==> config.mk <==
export PLATFORM = ihp-sg13g2
export DESIGN_NAME = dm_arbiter
export DESIGN_NICKNAME = d
export VERILOG_FILES = /design/src/rtl/dm_arb_pkg.sv /design/src/rtl/rr_arb2.sv /design/src/rtl/dm_arbiter.sv
export SDC_FILE = /design/constraint.sdc
export NUM_CORES = 1
export LEC_CHECK = 0
export BUFFER_PORTS_ARGS = -buffer_cell sg13g2_buf_4
export CORE_ASPECT_RATIO = 1.75
export CORE_MARGIN = 24
export CORE_UTILIZATION = 44
export CTS_CLUSTER_SIZE = 5
export DETAILED_ROUTE_END_ITERATION = 8
export PLACE_DENSITY = 0.86
export SLEW_MARGIN = 25
export SYNTH_ARGS = -nofsm -noshare
export SYNTH_HDL_FRONTEND = slang
export SYNTH_SLANG_ARGS = --single-unit
export TNS_END_PERCENT = 30
==> constraint.sdc <==
create_clock -name clk -period 1.2 [get_ports clk]
set_input_delay 0.12 -clock clk [delete_from_list [all_inputs] [get_ports clk]]
set_output_delay 0.12 -clock clk [all_outputs]
set_load 0.03 [all_outputs]
==> src/rtl/dm_arb_pkg.sv <==
// Shared types and constants for the data-memory arbiter.
// The optional clear engine in dm_arbiter is enabled by DM_ARB_CLEAR_EN.
package dm_arb_pkg;

    typedef enum logic {
        IDLE  = 1'b0,
        CLEAR = 1'b1
    } state_e;

    localparam logic ID_C = 1'b0;
    localparam logic ID_D = 1'b1;

    localparam int DEFAULT_DEPTH = 100;

endpackage

==> src/rtl/rr_arb2.sv <==
// Two-request round-robin arbiter; a tie goes to the requester not granted last.
// The last-grant pointer only moves on a grant while en=1.
module rr_arb2
    import dm_arb_pkg::*;
(
    input  logic       clk,
    input  logic       rst,
    input  logic [1:0] req,
    input  logic       en,
    output logic [1:0] gnt
);

    logic last_q, last_d;

    always_comb begin
        gnt    = 2'b00;
        last_d = last_q;
        if (en) begin
            if (req == 2'b11) begin
                gnt = (last_q == ID_D) ? 2'b01 : 2'b10;
            end else begin
                gnt = req;
            end
        end
        if (gnt[ID_C]) begin
            last_d = ID_C;
        end else if (gnt[ID_D]) begin
            last_d = ID_D;
        end
    end

    // Reset pointer at D so that C wins the first tie.
    always_ff @(posedge clk) begin
        if (rst) begin
            last_q <= ID_D;
        end else begin
            last_q <= last_d;
        end
    end

endmodule

==> src/rtl/dm_arbiter.sv <==
// Shares the single data-memory port between CPU (C) and DMA (D) with round-robin grants.
// Define DM_ARB_CLEAR_EN to compile in the zero-fill sweep (CLEAR state, counter, clr_start).
module dm_arbiter
    import dm_arb_pkg::*;
#(
    parameter int DEPTH = DEFAULT_DEPTH,
    parameter int AW    = 32
) (
    input  logic          clk,
    input  logic          rst,
    input  logic          c_req,
    input  logic          c_we,
    input  logic [AW-1:0] c_addr,
    input  logic [31:0]   c_wd,
    input  logic          d_req,
    input  logic          d_we,
    input  logic [AW-1:0] d_addr,
    input  logic [31:0]   d_wd,
    output logic          c_gnt,
    output logic          d_gnt,
    output logic          c_rvalid,
    output logic          d_rvalid,
    output logic [31:0]   c_rdata,
    output logic [31:0]   d_rdata,
    output logic          m_we,
    output logic [AW-1:0] m_ad,
    output logic [31:0]   m_wd,
    input  logic [31:0]   m_rd,
    input  logic          clr_start,
    output logic          clr_busy
);

    state_e        state_q;
    logic [AW-1:0] cnt_q;
    logic          arb_en;
    logic [1:0]    arb_req;
    logic [1:0]    arb_gnt;
    logic          c_in_range, d_in_range;
    logic          c_rvalid_q, d_rvalid_q;
    logic [31:0]   c_rdata_q, d_rdata_q;

    // Reset wins over every request, so no grant or write escapes during rst.
    assign arb_en  = (state_q == IDLE) && !rst;
    assign arb_req = arb_en ? {d_req, c_req} : 2'b00;

    rr_arb2 u_rr_arb2 (
        .clk (clk),
        .rst (rst),
        .req (arb_req),
        .en  (arb_en),
        .gnt (arb_gnt)
    );

    assign c_gnt      = arb_gnt[ID_C];
    assign d_gnt      = arb_gnt[ID_D];
    assign c_in_range = c_addr < AW'(DEPTH);
    assign d_in_range = d_addr < AW'(DEPTH);
    assign clr_busy   = (state_q == CLEAR);

    always_comb begin
        m_we = 1'b0;
        m_ad = '0;
        m_wd = '0;
        if (!rst && state_q == CLEAR) begin
            m_we = 1'b1;
            m_ad = cnt_q;
        end else if (c_gnt) begin
            m_we = c_we && c_in_range;
            m_ad = c_addr;
            m_wd = c_wd;
        end else if (d_gnt) begin
            m_we = d_we && d_in_range;
            m_ad = d_addr;
            m_wd = d_wd;
        end
    end

    // Out-of-range loads still complete, returning zero instead of m_rd.
    always_ff @(posedge clk) begin
        if (rst) begin
            c_rvalid_q <= 1'b0;
            d_rvalid_q <= 1'b0;
            c_rdata_q  <= '0;
            d_rdata_q  <= '0;
        end else begin
            c_rvalid_q <= c_gnt && !c_we;
            d_rvalid_q <= d_gnt && !d_we;
            if (c_gnt && !c_we) begin
                c_rdata_q <= c_in_range ? m_rd : '0;
            end
            if (d_gnt && !d_we) begin
                d_rdata_q <= d_in_range ? m_rd : '0;
            end
        end
    end

    assign c_rvalid = c_rvalid_q;
    assign d_rvalid = d_rvalid_q;
    assign c_rdata  = c_rdata_q;
    assign d_rdata  = d_rdata_q;

`ifdef DM_ARB_CLEAR_EN
    state_e        state_d;
    logic [AW-1:0] cnt_d;

    always_ff @(posedge clk) begin
        if (rst) begin
            state_q <= IDLE;
            cnt_q   <= '0;
        end else begin
            state_q <= state_d;
            cnt_q   <= cnt_d;
        end
    end

    always_comb begin
        state_d = state_q;
        cnt_d   = cnt_q;
        case (state_q)
            IDLE: begin
                if (clr_start) begin
                    state_d = CLEAR;
                    cnt_d   = '0;
                end
            end
            CLEAR: begin
                cnt_d = cnt_q + 1'b1;
                if (cnt_q == AW'(DEPTH - 1)) begin
                    state_d = IDLE;
                    cnt_d   = '0;
                end
            end
            default: begin
                state_d = IDLE;
                cnt_d   = '0;
            end
        endcase
    end
`else
    logic unused_clr_start;

    assign state_q          = IDLE;
    assign cnt_q            = '0;
    assign unused_clr_start = clr_start;
`endif

endmodule
==> results_dict.tcl, run 1 <==
set metrics [dict create \
    setup_violations 66 \
    slew_viol_final 0 \
    synth_cells 472 \
    cts_tree "done" \
    grt_pass1_wl_um 44370 \
    firstDrtPassIters 5 \
    n_tap_cell 0 \
    finalSetupTns_ps -5265 \
    grt_use_total_pct 14.19 \
    timing.fmax_ghz 0.7509 \
    total_switching_power_w 0.001350 \
    antenna_found_initial 0 \
    clk_path_buf_depth 2 \
    antennaDiodeCount 0 \
    grt_max_degree 17 \
    place.gp.congestion 0.7224 \
    finalClockSkew_ps 5.762 \
    hold_path_class "input port to register" \
    dpl-instance-area_um2 12000 \
    critPathMaxStageDelay_ps 190 \
    drive_above_1_share_pct 40.43 \
    cts_made_buffers 17 \
    pwr-share-comb_pct 16.5 \
    crit_arrival_ps 1210 \
    fin_area_um2 13870 \
    first_iter_violations 619 \
    clk_latency_ps 290 \
    path_cells "nand2b_1, nand2b_1, inv_2, buf_8, buf_2, a22oi_1, inv_1, buf_4" \
    setup_ws_ps -131.8 \
    yosysUniqueCellTypes 25 \
    ys_warn_count 1 \
    maxCapViolCount 0 \
    ant_nets 0 \
    worst_slew_pin_slew_ps 246.4 \
    synth.avg_cell_area_um2 14.61 \
    die_h_um 213.6 \
    post-route-period-util_pct 111.0 \
    critPathRequiredTime_ps 1080 \
    viasPerCell 5.858 \
    clockRootBuffer "buf_8" \
    hpwlAfterDp_um 26390 \
    core_area_um2 15370 \
    start_util_pct 44.87 \
    violations "max-fanout violations, negative setup slack" \
    synth-seq-area-share_pct 47.61 \
    drt-total-wl_um 33850 \
    critPathTopFamily "buffers and inverters" \
    cp_num_buf_inv 5 \
    clk_transition_reported_paths_ps 30 \
    rows 43 \
    ys_seq_elements 67 \
    vias 5448 \
    route.detailed.drc 0 \
    drv_fanout 1 \
    run_status "complete, but fails checks" \
    leakagePower_nw 283.6 \
    endpoint_kind "output pin" \
    worstSetupPathType "register to output pin" \
    clockPowerShare_pct 40.4 \
    grt-ovfl-total 0 \
    io_buffers 298 \
    boundaryPins 301 \
    cts_max_level 4 \
    p_sw_share_pct 19.17 \
    hold_viol 0 \
    seqPwrFrac_pct 43.0 \
    whs_ps 16.07 \
    nNetsFinal 1086 \
    die-width_um 142.6 \
    slew_headroom_pct 90.17 \
    r2r_slack_ps -70 \
    power.density_nw_per_um2 507.5 \
    crit_slowest_cell "dfrbpq_2" \
    dp_slack_ps -96.53 \
    cts_sinks 67 \
    cpMostUsedCell "nand2b_1" \
    area_delta_synth_final_pct 101.2 \
    synth.cell_area_um2 6897 \
    rsz0062_at_grt "yes" \
    routedWlPerCell_um 36.40 \
    post-route-min-period_ps 1332 \
    crit_fanout 6 \
    die_area_um2 30470 \
    p_int_w 0.005690 \
    start_kind "register" \
    grt_pass1_vias 4898 \
    vdd_ir_drop_max_mv 10.32 \
]
-- power by group through the flow --
stage                     Sequential (W)  Clock (W)  Combinational, W
after global routing             0.00303    0.00296           0.00122
after CTS                        0.00303    0.00287           0.00107
after global placement           0.00306          0          0.000923
after floorplan                  0.00306          0          0.000345
final                            0.00303    0.00285           0.00116
after detailed placement         0.00306          0          0.000942
-- cell type report --
class	instances	area, um^2
clock buffer	17	749.3
sequential	67	3284
multi-input combinational	233	2560
inverter	132	734.8
timing repair buffer	400	5980
clock inverter	13	70.76
tie	68	493.5
fill	406	1497
-- cells in the mapped netlist --
library cell / number / area [um^2]
tiehi: 1 / 7.258
nand2b_1: 4 / 36.29
nor2_1: 3 / 21.77
and2_1: 1 / 9.072
a21o_1: 32 / 406.4
or4_1: 1 / 14.52
nand4_1: 2 / 21.77
buf_8: 3 / 70.76
inv_1: 132 / 718.5
nor4_1: 7 / 76.20
or3_1: 2 / 25.40
nand2_1: 3 / 21.77
nor3_1: 35 / 317.5
tielo: 1 / 7.258
nor4_2: 4 / 87.09
and4_1: 1 / 14.52
a22oi_1: 64 / 694.3
nand3b_1: 33 / 419.1
and3_1: 1 / 12.70
buf_2: 7 / 63.50
dfrbpq_1: 67 / 3282
o21ai_1: 34 / 308.4
nor2b_1: 2 / 18.14
buf_1: 28 / 203.2
nand3_1: 4 / 36.29
-- tightest hold or removal path, cell delays in order --
cell and delay [ps]:
buf_4 60, inv_1 30, o21ai_1 60
-- cell usage in the layout (no fill, tap or decap), drive strengths merged, types with 4 or more instances in the layout --
cell / synthesis / layout
tiehi: 1 / 67
nand3b: 33 / 33
nand3: 4 / 4
dlygate4sd3: 0 / 20
a21o: 32 / 32
o21ai: 34 / 34
a22oi: 64 / 64
nor3: 35 / 35
nor4: 11 / 11
inv: 132 / 145
buf: 38 / 397
nand2b: 4 / 4
dfrbpq: 67 / 67
-- sequential cells by signal, indices dropped and copies added, names as in the netlist --
name / flops
c_rdata: 32
d_rdata: 32
c_rvalid: 1
d_rvalid: 1
u_rr_arb2.last_q: 1
-- kinds of logic after synthesis --
| logic type | count (synthesis) | share of synthesized area, % |
|---|---|---|
| other | 2 | 0.2105 |
| DFF | 67 | 47.61 |
| AOI/OAI and AO/OA | 130 | 20.44 |
| buffers and inverters | 170 | 15.32 |
| and+or+nand+nor | 103 | 16.42 |
-- per-layer routing --
layer | vias up | global-route usage (%) | wire length (um)
Metal1 | 2467 | - | -
Metal5 | - | 0.08397 | 187
Metal2 | 2542 | 36.51 | 15510
Metal3 | 423 | 20.44 | 14690
Metal4 | 16 | 1.650 | 3460
-- path summary, 6_finish.rpt --
check                                      start                to  cells past startpoint
worst max-delay path            u_rr_arb2.last_q          m_ad[12]                      8
worst min-delay path                    m_rd[21]       d_rdata[21]                      3
worst min register to register        d_rdata[4]        d_rdata[4]                      2
worst max register to register  u_rr_arb2.last_q  u_rr_arb2.last_q                     14
-- per-stage QoR --
step,std cells,utilization [%],total power (W)
after floorplan,538,-,0.003402
after global placement,862,78.10,0.003978
after detailed placement,862,78.10,0.003997
after CTS,926,88.29,0.006966
after global routing,930,90.26,0.007209
final,930,90.26,0.007040
-- timing repair --
| item | 4_1_cts | 5_1_grt |
|---|---|---|
| setup buffers | 18 | 2 |
| hold buffers | 16 | 4 |
| gates resized for setup | 53 | 34 |
| setup endpoints to repair | 66 | 94 |
| hold endpoints to repair | 18 | 5 |
| pin swaps | 21 | 17 |
No activity file was read; power rests on OpenSTA's default activity.
==> run 2, diff against run 1 <==
--- a/config.mk
+++ b/config.mk
@@ -9,9 +9,11 @@
 export CORE_ASPECT_RATIO = 1.75
 export CORE_MARGIN = 24
 export CORE_UTILIZATION = 44
+export CTS_BUF_LIST = sg13g2_buf_16
 export CTS_CLUSTER_SIZE = 5
 export DETAILED_ROUTE_END_ITERATION = 8
 export PLACE_DENSITY = 0.86
+export SETUP_SLACK_MARGIN = 0.05
 export SLEW_MARGIN = 25
 export SYNTH_ARGS = -nofsm -noshare
 export SYNTH_HDL_FRONTEND = slang
==> run 2 against run 1 <==
  * The flow still finishes with violations (max-fanout violations, negative setup slack)
  * Final cell count fell by 2.4%
  * Setup slack got worse by 33 ps
  * Register-to-register slack improved by 30 ps
  * Combinational power barely moved
  * Flip-flop and latch count did not move
  * Total power rose by 1.0%
  * Hold slack improved by 66 ps
  * Global-route usage fell by 0.91 points
  * Clock power rose by 1%
  * Critical path depth rose by 1
  * Critical path type unchanged
  * Largest power group unchanged
  * Highest routed layer unchanged
==> results_dict.tcl, run 2 (same netlist as run 1, synthesis figures left out) <==
set metrics [dict create \
    finalPower_w 0.007113 \
    start_util_pct 44.87 \
    hpwlAfterDp_um 26390 \
    antennaDiodeCount 0 \
    firstDrtPassIters 4 \
    hold_path_class "input port to register" \
    clockRootBuffer "buf_16" \
    cts_sinks 67 \
    start_kind "register" \
    clk_latency_ps 210 \
    io_buffers 298 \
    clk_transition_reported_paths_ps 20 \
    rsz0062_at_grt "yes" \
    ctsHoldBuffers 0 \
    drive_above_1_share_pct 41.30 \
    cts_tree "done" \
    timing.rr.end "u_rr_arb2.last_q" \
    slew_viol_final 0 \
    endpoint_kind "output pin" \
    ant_nets 0 \
    worst_slew_pin_slew_ps 254.2 \
    grt_pass1_wl_um 41700 \
    grt_use_total_pct 13.28 \
    first_iter_violations 645 \
    reg2reg_depth 13 \
    place.gp.congestion 0.7224 \
    slew_headroom_pct 89.86 \
    grt-ovfl-total 0 \
    worstSetupPathType "register to output pin" \
    whs_ps 82.45 \
    maxCapViolCount 0 \
    leakagePower_nw 294.4 \
    metal3_usage_pct 19.93 \
    antenna_found_initial 0 \
    vdd_ir_drop_max_mv 5.729 \
    power.density_nw_per_um2 515.4 \
    drt-total-wl_um 33350 \
    fin_util_pct 89.79 \
    route.detailed.drc 0 \
    grt_max_degree 17 \
    hold_viol 0 \
    cts_max_level 4 \
    timing.fmax_ghz 0.7329 \
    dp_slack_ps -96.53 \
    metal2_usage_pct 33.17 \
    finalSetupTns_ps -4954 \
    boundaryPins 301 \
    crit_fanout 8 \
    nNetsFinal 1064 \
    core_area_um2 15370 \
    cp-endpoint "m_wd[28]" \
    violations "max-fanout violations, negative setup slack" \
    post-route-period-util_pct 113.7 \
    grtUsagemetal4_pct 1.408 \
    run_status "complete, but fails checks" \
    area_delta_synth_final_pct 100.1 \
    vias 5249 \
    die_area_um2 30470 \
    cts_made_buffers 17 \
    final_common_cell "buf_4" \
    rows 43 \
    routedWlPerCell_um 36.72 \
    r2r_start "u_rr_arb2.last_q" \
    crit_arrival_ps 1240 \
    post-route-min-period_ps 1364 \
    critPathRequiredTime_ps 1080 \
    die_h_um 213.6 \
    drv_fanout 1 \
    viasPerCell 5.781 \
    setup_violations 65 \
    clk_path_buf_depth 2 \
    r2r_slack_ps -40 \
    setup_ws_ps -164.5 \
    n_tap_cell 0 \
    die-width_um 142.6 \
    layout_common_cells "buf_4 (250), inv_1 (133), buf_8 (68)" \
    startpoint "u_rr_arb2.last_q" \
    fillers 399 \
    grt_pass1_vias 4709 \
    busiest_layer "Metal2" \
    finalClockSkew_ps 7.063 \
]
run 2: area by class of cell:
cell class	instances	area, um^2	area share (%)
inverters	132	740.3	5.364
tie cells	68	493.5	3.576
clock buffers	17	771.1	5.588
flip-flops and latches	67	3284	23.80
multi-input cells	233	2553	18.50
repair buffers	378	5888	42.66
clock inverters	13	70.76	0.5128
run 2: per-stage QoR:
stage | instance area [um^2] | instances
6_report | 13800 | 908
5_1_grt | 13800 | 908
4_1_cts | 13200 | 908
3_5_place_dp | 12000 | 862
3_3_place_gp | 12000 | 862
2_1_floorplan | 7376 | 538
run 2: power by group:
part	switching [W]	internal, W
clock network	0.000819	0.00207
logic	0.000539	0.000650
registers	0.00000159	0.00303
total	0.00136	0.00575
run 2: how the worst min path moves through the flow:
stage | cells past startpoint | to | start
2_1_floorplan | 2 | d_rdata[25] | m_rd[25]
3_3_place_gp | 2 | d_rdata[7] | d_rdata[7]
3_5_place_dp | 2 | d_rdata[0] | d_rdata[0]
4_1_cts | 3 | d_rdata[22] | m_rd[22]
5_1_grt | 3 | d_rdata[9] | m_rd[9]
6_report | 3 | d_rdata[9] | m_rd[9]
run 2: critical path, stage by stage (launching register included):
cell      delay (ps)
dfrbpq_2         180
nand2b_1         110
buf_1             90
nand2b_1          60
inv_2             60
buf_8            100
buf_8             90
a22oi_1          130
inv_1            110
buf_8            110
run 2: repair_timing:
action / in CTS / in global routing
endpoints found under the setup margin: 64 / 115
setup buffers: 16 / 2
gates resized for setup: 39 / 73
pin swaps: 11 / 35
run 2: metal layers:
layer / vias up / wire [um] / part of all wire [%]
Metal5: - / 168 / 0.50
Metal4: 14 / 3428 / 10
Metal3: 382 / 14550 / 44
Metal2: 2433 / 15200 / 46
Metal1: 2420 / - / -
==> run 3, diff against run 2 <==
--- a/config.mk
+++ b/config.mk
@@ -6,7 +6,7 @@
 export NUM_CORES = 1
 export LEC_CHECK = 0
 export BUFFER_PORTS_ARGS = -buffer_cell sg13g2_buf_4
-export CORE_ASPECT_RATIO = 1.75
+export CORE_ASPECT_RATIO = 2
 export CORE_MARGIN = 24
 export CORE_UTILIZATION = 44
 export CTS_BUF_LIST = sg13g2_buf_16
==> run 3 against run 2 <==
  * The run still ends with max-fanout violations, negative setup slack unresolved
  * Non-clock buffer count is 10 higher
  * Total power is 0.47% lower
  * Critical endpoint is now m_ad[23]
  * Count of clock-buffer cells in the layout stayed put
  * Critical path depth stayed put
  * Clock skew is 2.7 ps lower
  * Global-route usage is 0.25 points lower
  * Clock power hardly changed
  * Highest routed layer unchanged
  * Combinational power is 3% lower
  * Register-to-register slack better by 70 ps
  * Flip-flop and latch count stayed put
==> results_dict.tcl, run 3 (same netlist as run 1, synthesis figures left out) <==
set metrics [dict create \
    dpl.cell_count 874 \
    hpwlAfterDp_um 25620 \
    grt_pass1_wl_um 42010 \
    io_buffers 298 \
    cts_tree "done" \
    violations "max-fanout violations, negative setup slack" \
    run_status "complete, but fails checks" \
    rows 46 \
    fin_cells 918 \
    finalSetupTns_ps -2343 \
    clockRootBuffer "buf_16" \
    power.density_nw_per_um2 517.8 \
    busiest_layer "Metal2" \
    maxCapViolCount 0 \
    grt-ovfl-total 0 \
    antennaDiodeCount 0 \
    r2r_slack_ps 30 \
    clk_latency_ps 210 \
    antenna_found_initial 0 \
    hold_path_class "input port to register" \
    leakagePower_nw 285.8 \
    finalClockSkew_ps 4.317 \
    layout_common_cells "buf_4 (279), inv_1 (140), tiehi (67)" \
    die-width_um 136.5 \
    slew_viol_final 0 \
    critPathRequiredTime_ps 1080 \
    start_kind "register" \
    fillers 447 \
    hold_viol 0 \
    reg2reg_depth 12 \
    final_common_cell "buf_4" \
    cts_max_level 4 \
    endpoint_kind "output pin" \
    metal2_usage_pct 32.40 \
    whs_ps 89.04 \
    hold_end "d_rdata[7]" \
    dp_slack_ps -123.7 \
    vias 5273 \
    hold_depth 3 \
    drv_fanout 1 \
    place.gp.congestion 0.6840 \
    timing.fmax_ghz 0.7654 \
    viasPerCell 5.744 \
    startpoint "u_rr_arb2.last_q" \
    area_delta_synth_final_pct 98.24 \
    slew_headroom_pct 89.39 \
    min_from "m_rd[7]" \
    grt_use_total_pct 13.03 \
    grt_max_degree 17 \
    first_iter_violations 406 \
    r2r_start "u_rr_arb2.last_q" \
    start_util_pct 44.91 \
    drive_above_1_share_pct 40.63 \
    post-route-min-period_ps 1307 \
    route.detailed.drc 0 \
    clk_path_buf_depth 2 \
    drt-total-wl_um 32290 \
    firstDrtPassIters 5 \
    worst_slew_pin_slew_ps 265.9 \
    routedWlPerCell_um 35.18 \
    nNetsFinal 1074 \
    timing.rr.end "u_rr_arb2.last_q" \
    grtUsagemetal4_pct 0.6574 \
    finalPower_w 0.007080 \
    grt_pass1_vias 4871 \
    vdd_ir_drop_max_mv 11.76 \
    cts_made_buffers 17 \
    clk_transition_reported_paths_ps 20 \
    metal3_usage_pct 20.18 \
    worstSetupPathType "register to output pin" \
    cts_sinks 67 \
    die_h_um 225.1 \
    boundaryPins 301 \
    core_area_um2 15360 \
    die_area_um2 30730 \
    n_tap_cell 0 \
    ant_nets 0 \
    rsz0062_at_grt "yes" \
    setup_ws_ps -106.5 \
    crit_arrival_ps 1190 \
    setup_violations 63 \
    post-route-period-util_pct 108.9 \
    crit_fanout 8 \
]
-- run 3: critical path, stage by stage, from the launching register on --
cell and delay, ps:
dfrbpq_2 190, nand2b_2 110, buf_2 80, nand2b_2 60, inv_4 50, buf_8 90, buf_16 80, a22oi_1 120
inv_1 100, buf_8 100
-- run 3: worst max-delay path by stage --
stage             endpoint  slack, ps  depth (start not counted)
5_1_grt           m_ad[30]       -170                          9
4_1_cts            m_ad[7]        -50                          8
3_5_place_dp   c_rdata[30]       -120                          8
6_report          m_ad[23]       -110                          9
2_1_floorplan  c_rdata[10]         90                          5
3_3_place_gp   c_rdata[28]       -110                          8
-- run 3: area by class of cell --
class / count / area, um^2 / area share [%]
clock inverter: 13 / 70.76 / 0.5176
multi-input combinational: 233 / 2567 / 18.78
inverter: 132 / 731.2 / 5.348
tie: 68 / 493.5 / 3.610
timing repair buffer: 388 / 5753 / 42.08
clock buffer: 17 / 771.1 / 5.640
sequential: 67 / 3284 / 24.02
-- run 3: routing by layer --
metal,routed length (um),up-vias
Metal1,-,2448
Metal2,15050,2455
Metal3,14580,366
Metal4,2630,4
Metal5,27,-
-- run 3: where the power goes --
part	internal (W)	switching [W]	total (W)
Clock	0.00207	0.000825	0.00290
Combinational	0.000618	0.000530	0.00115
Sequential	0.00303	0.00000170	0.00303
Total	0.00572	0.00136	0.00708
-- run 3: through the flow --
| step | utilization, % | instance area [um^2] |
|---|---|---|
| after global routing | 89.02 | 13670 |
| after global placement | 78.93 | 12120 |
| after floorplan | - | 7376 |
| after CTS | 86.96 | 13350 |
| after detailed placement | 78.93 | 12120 |
| final | 89.02 | 13670 |
-- run 3: timing repair --
action                     in CTS  in global routing
hold buffers                    0                  0
pin swaps                      13                 28
setup endpoints to repair      66                 93
hold endpoints to repair        0                  0
gates resized for setup        39                 42
setup buffers                  17                  1
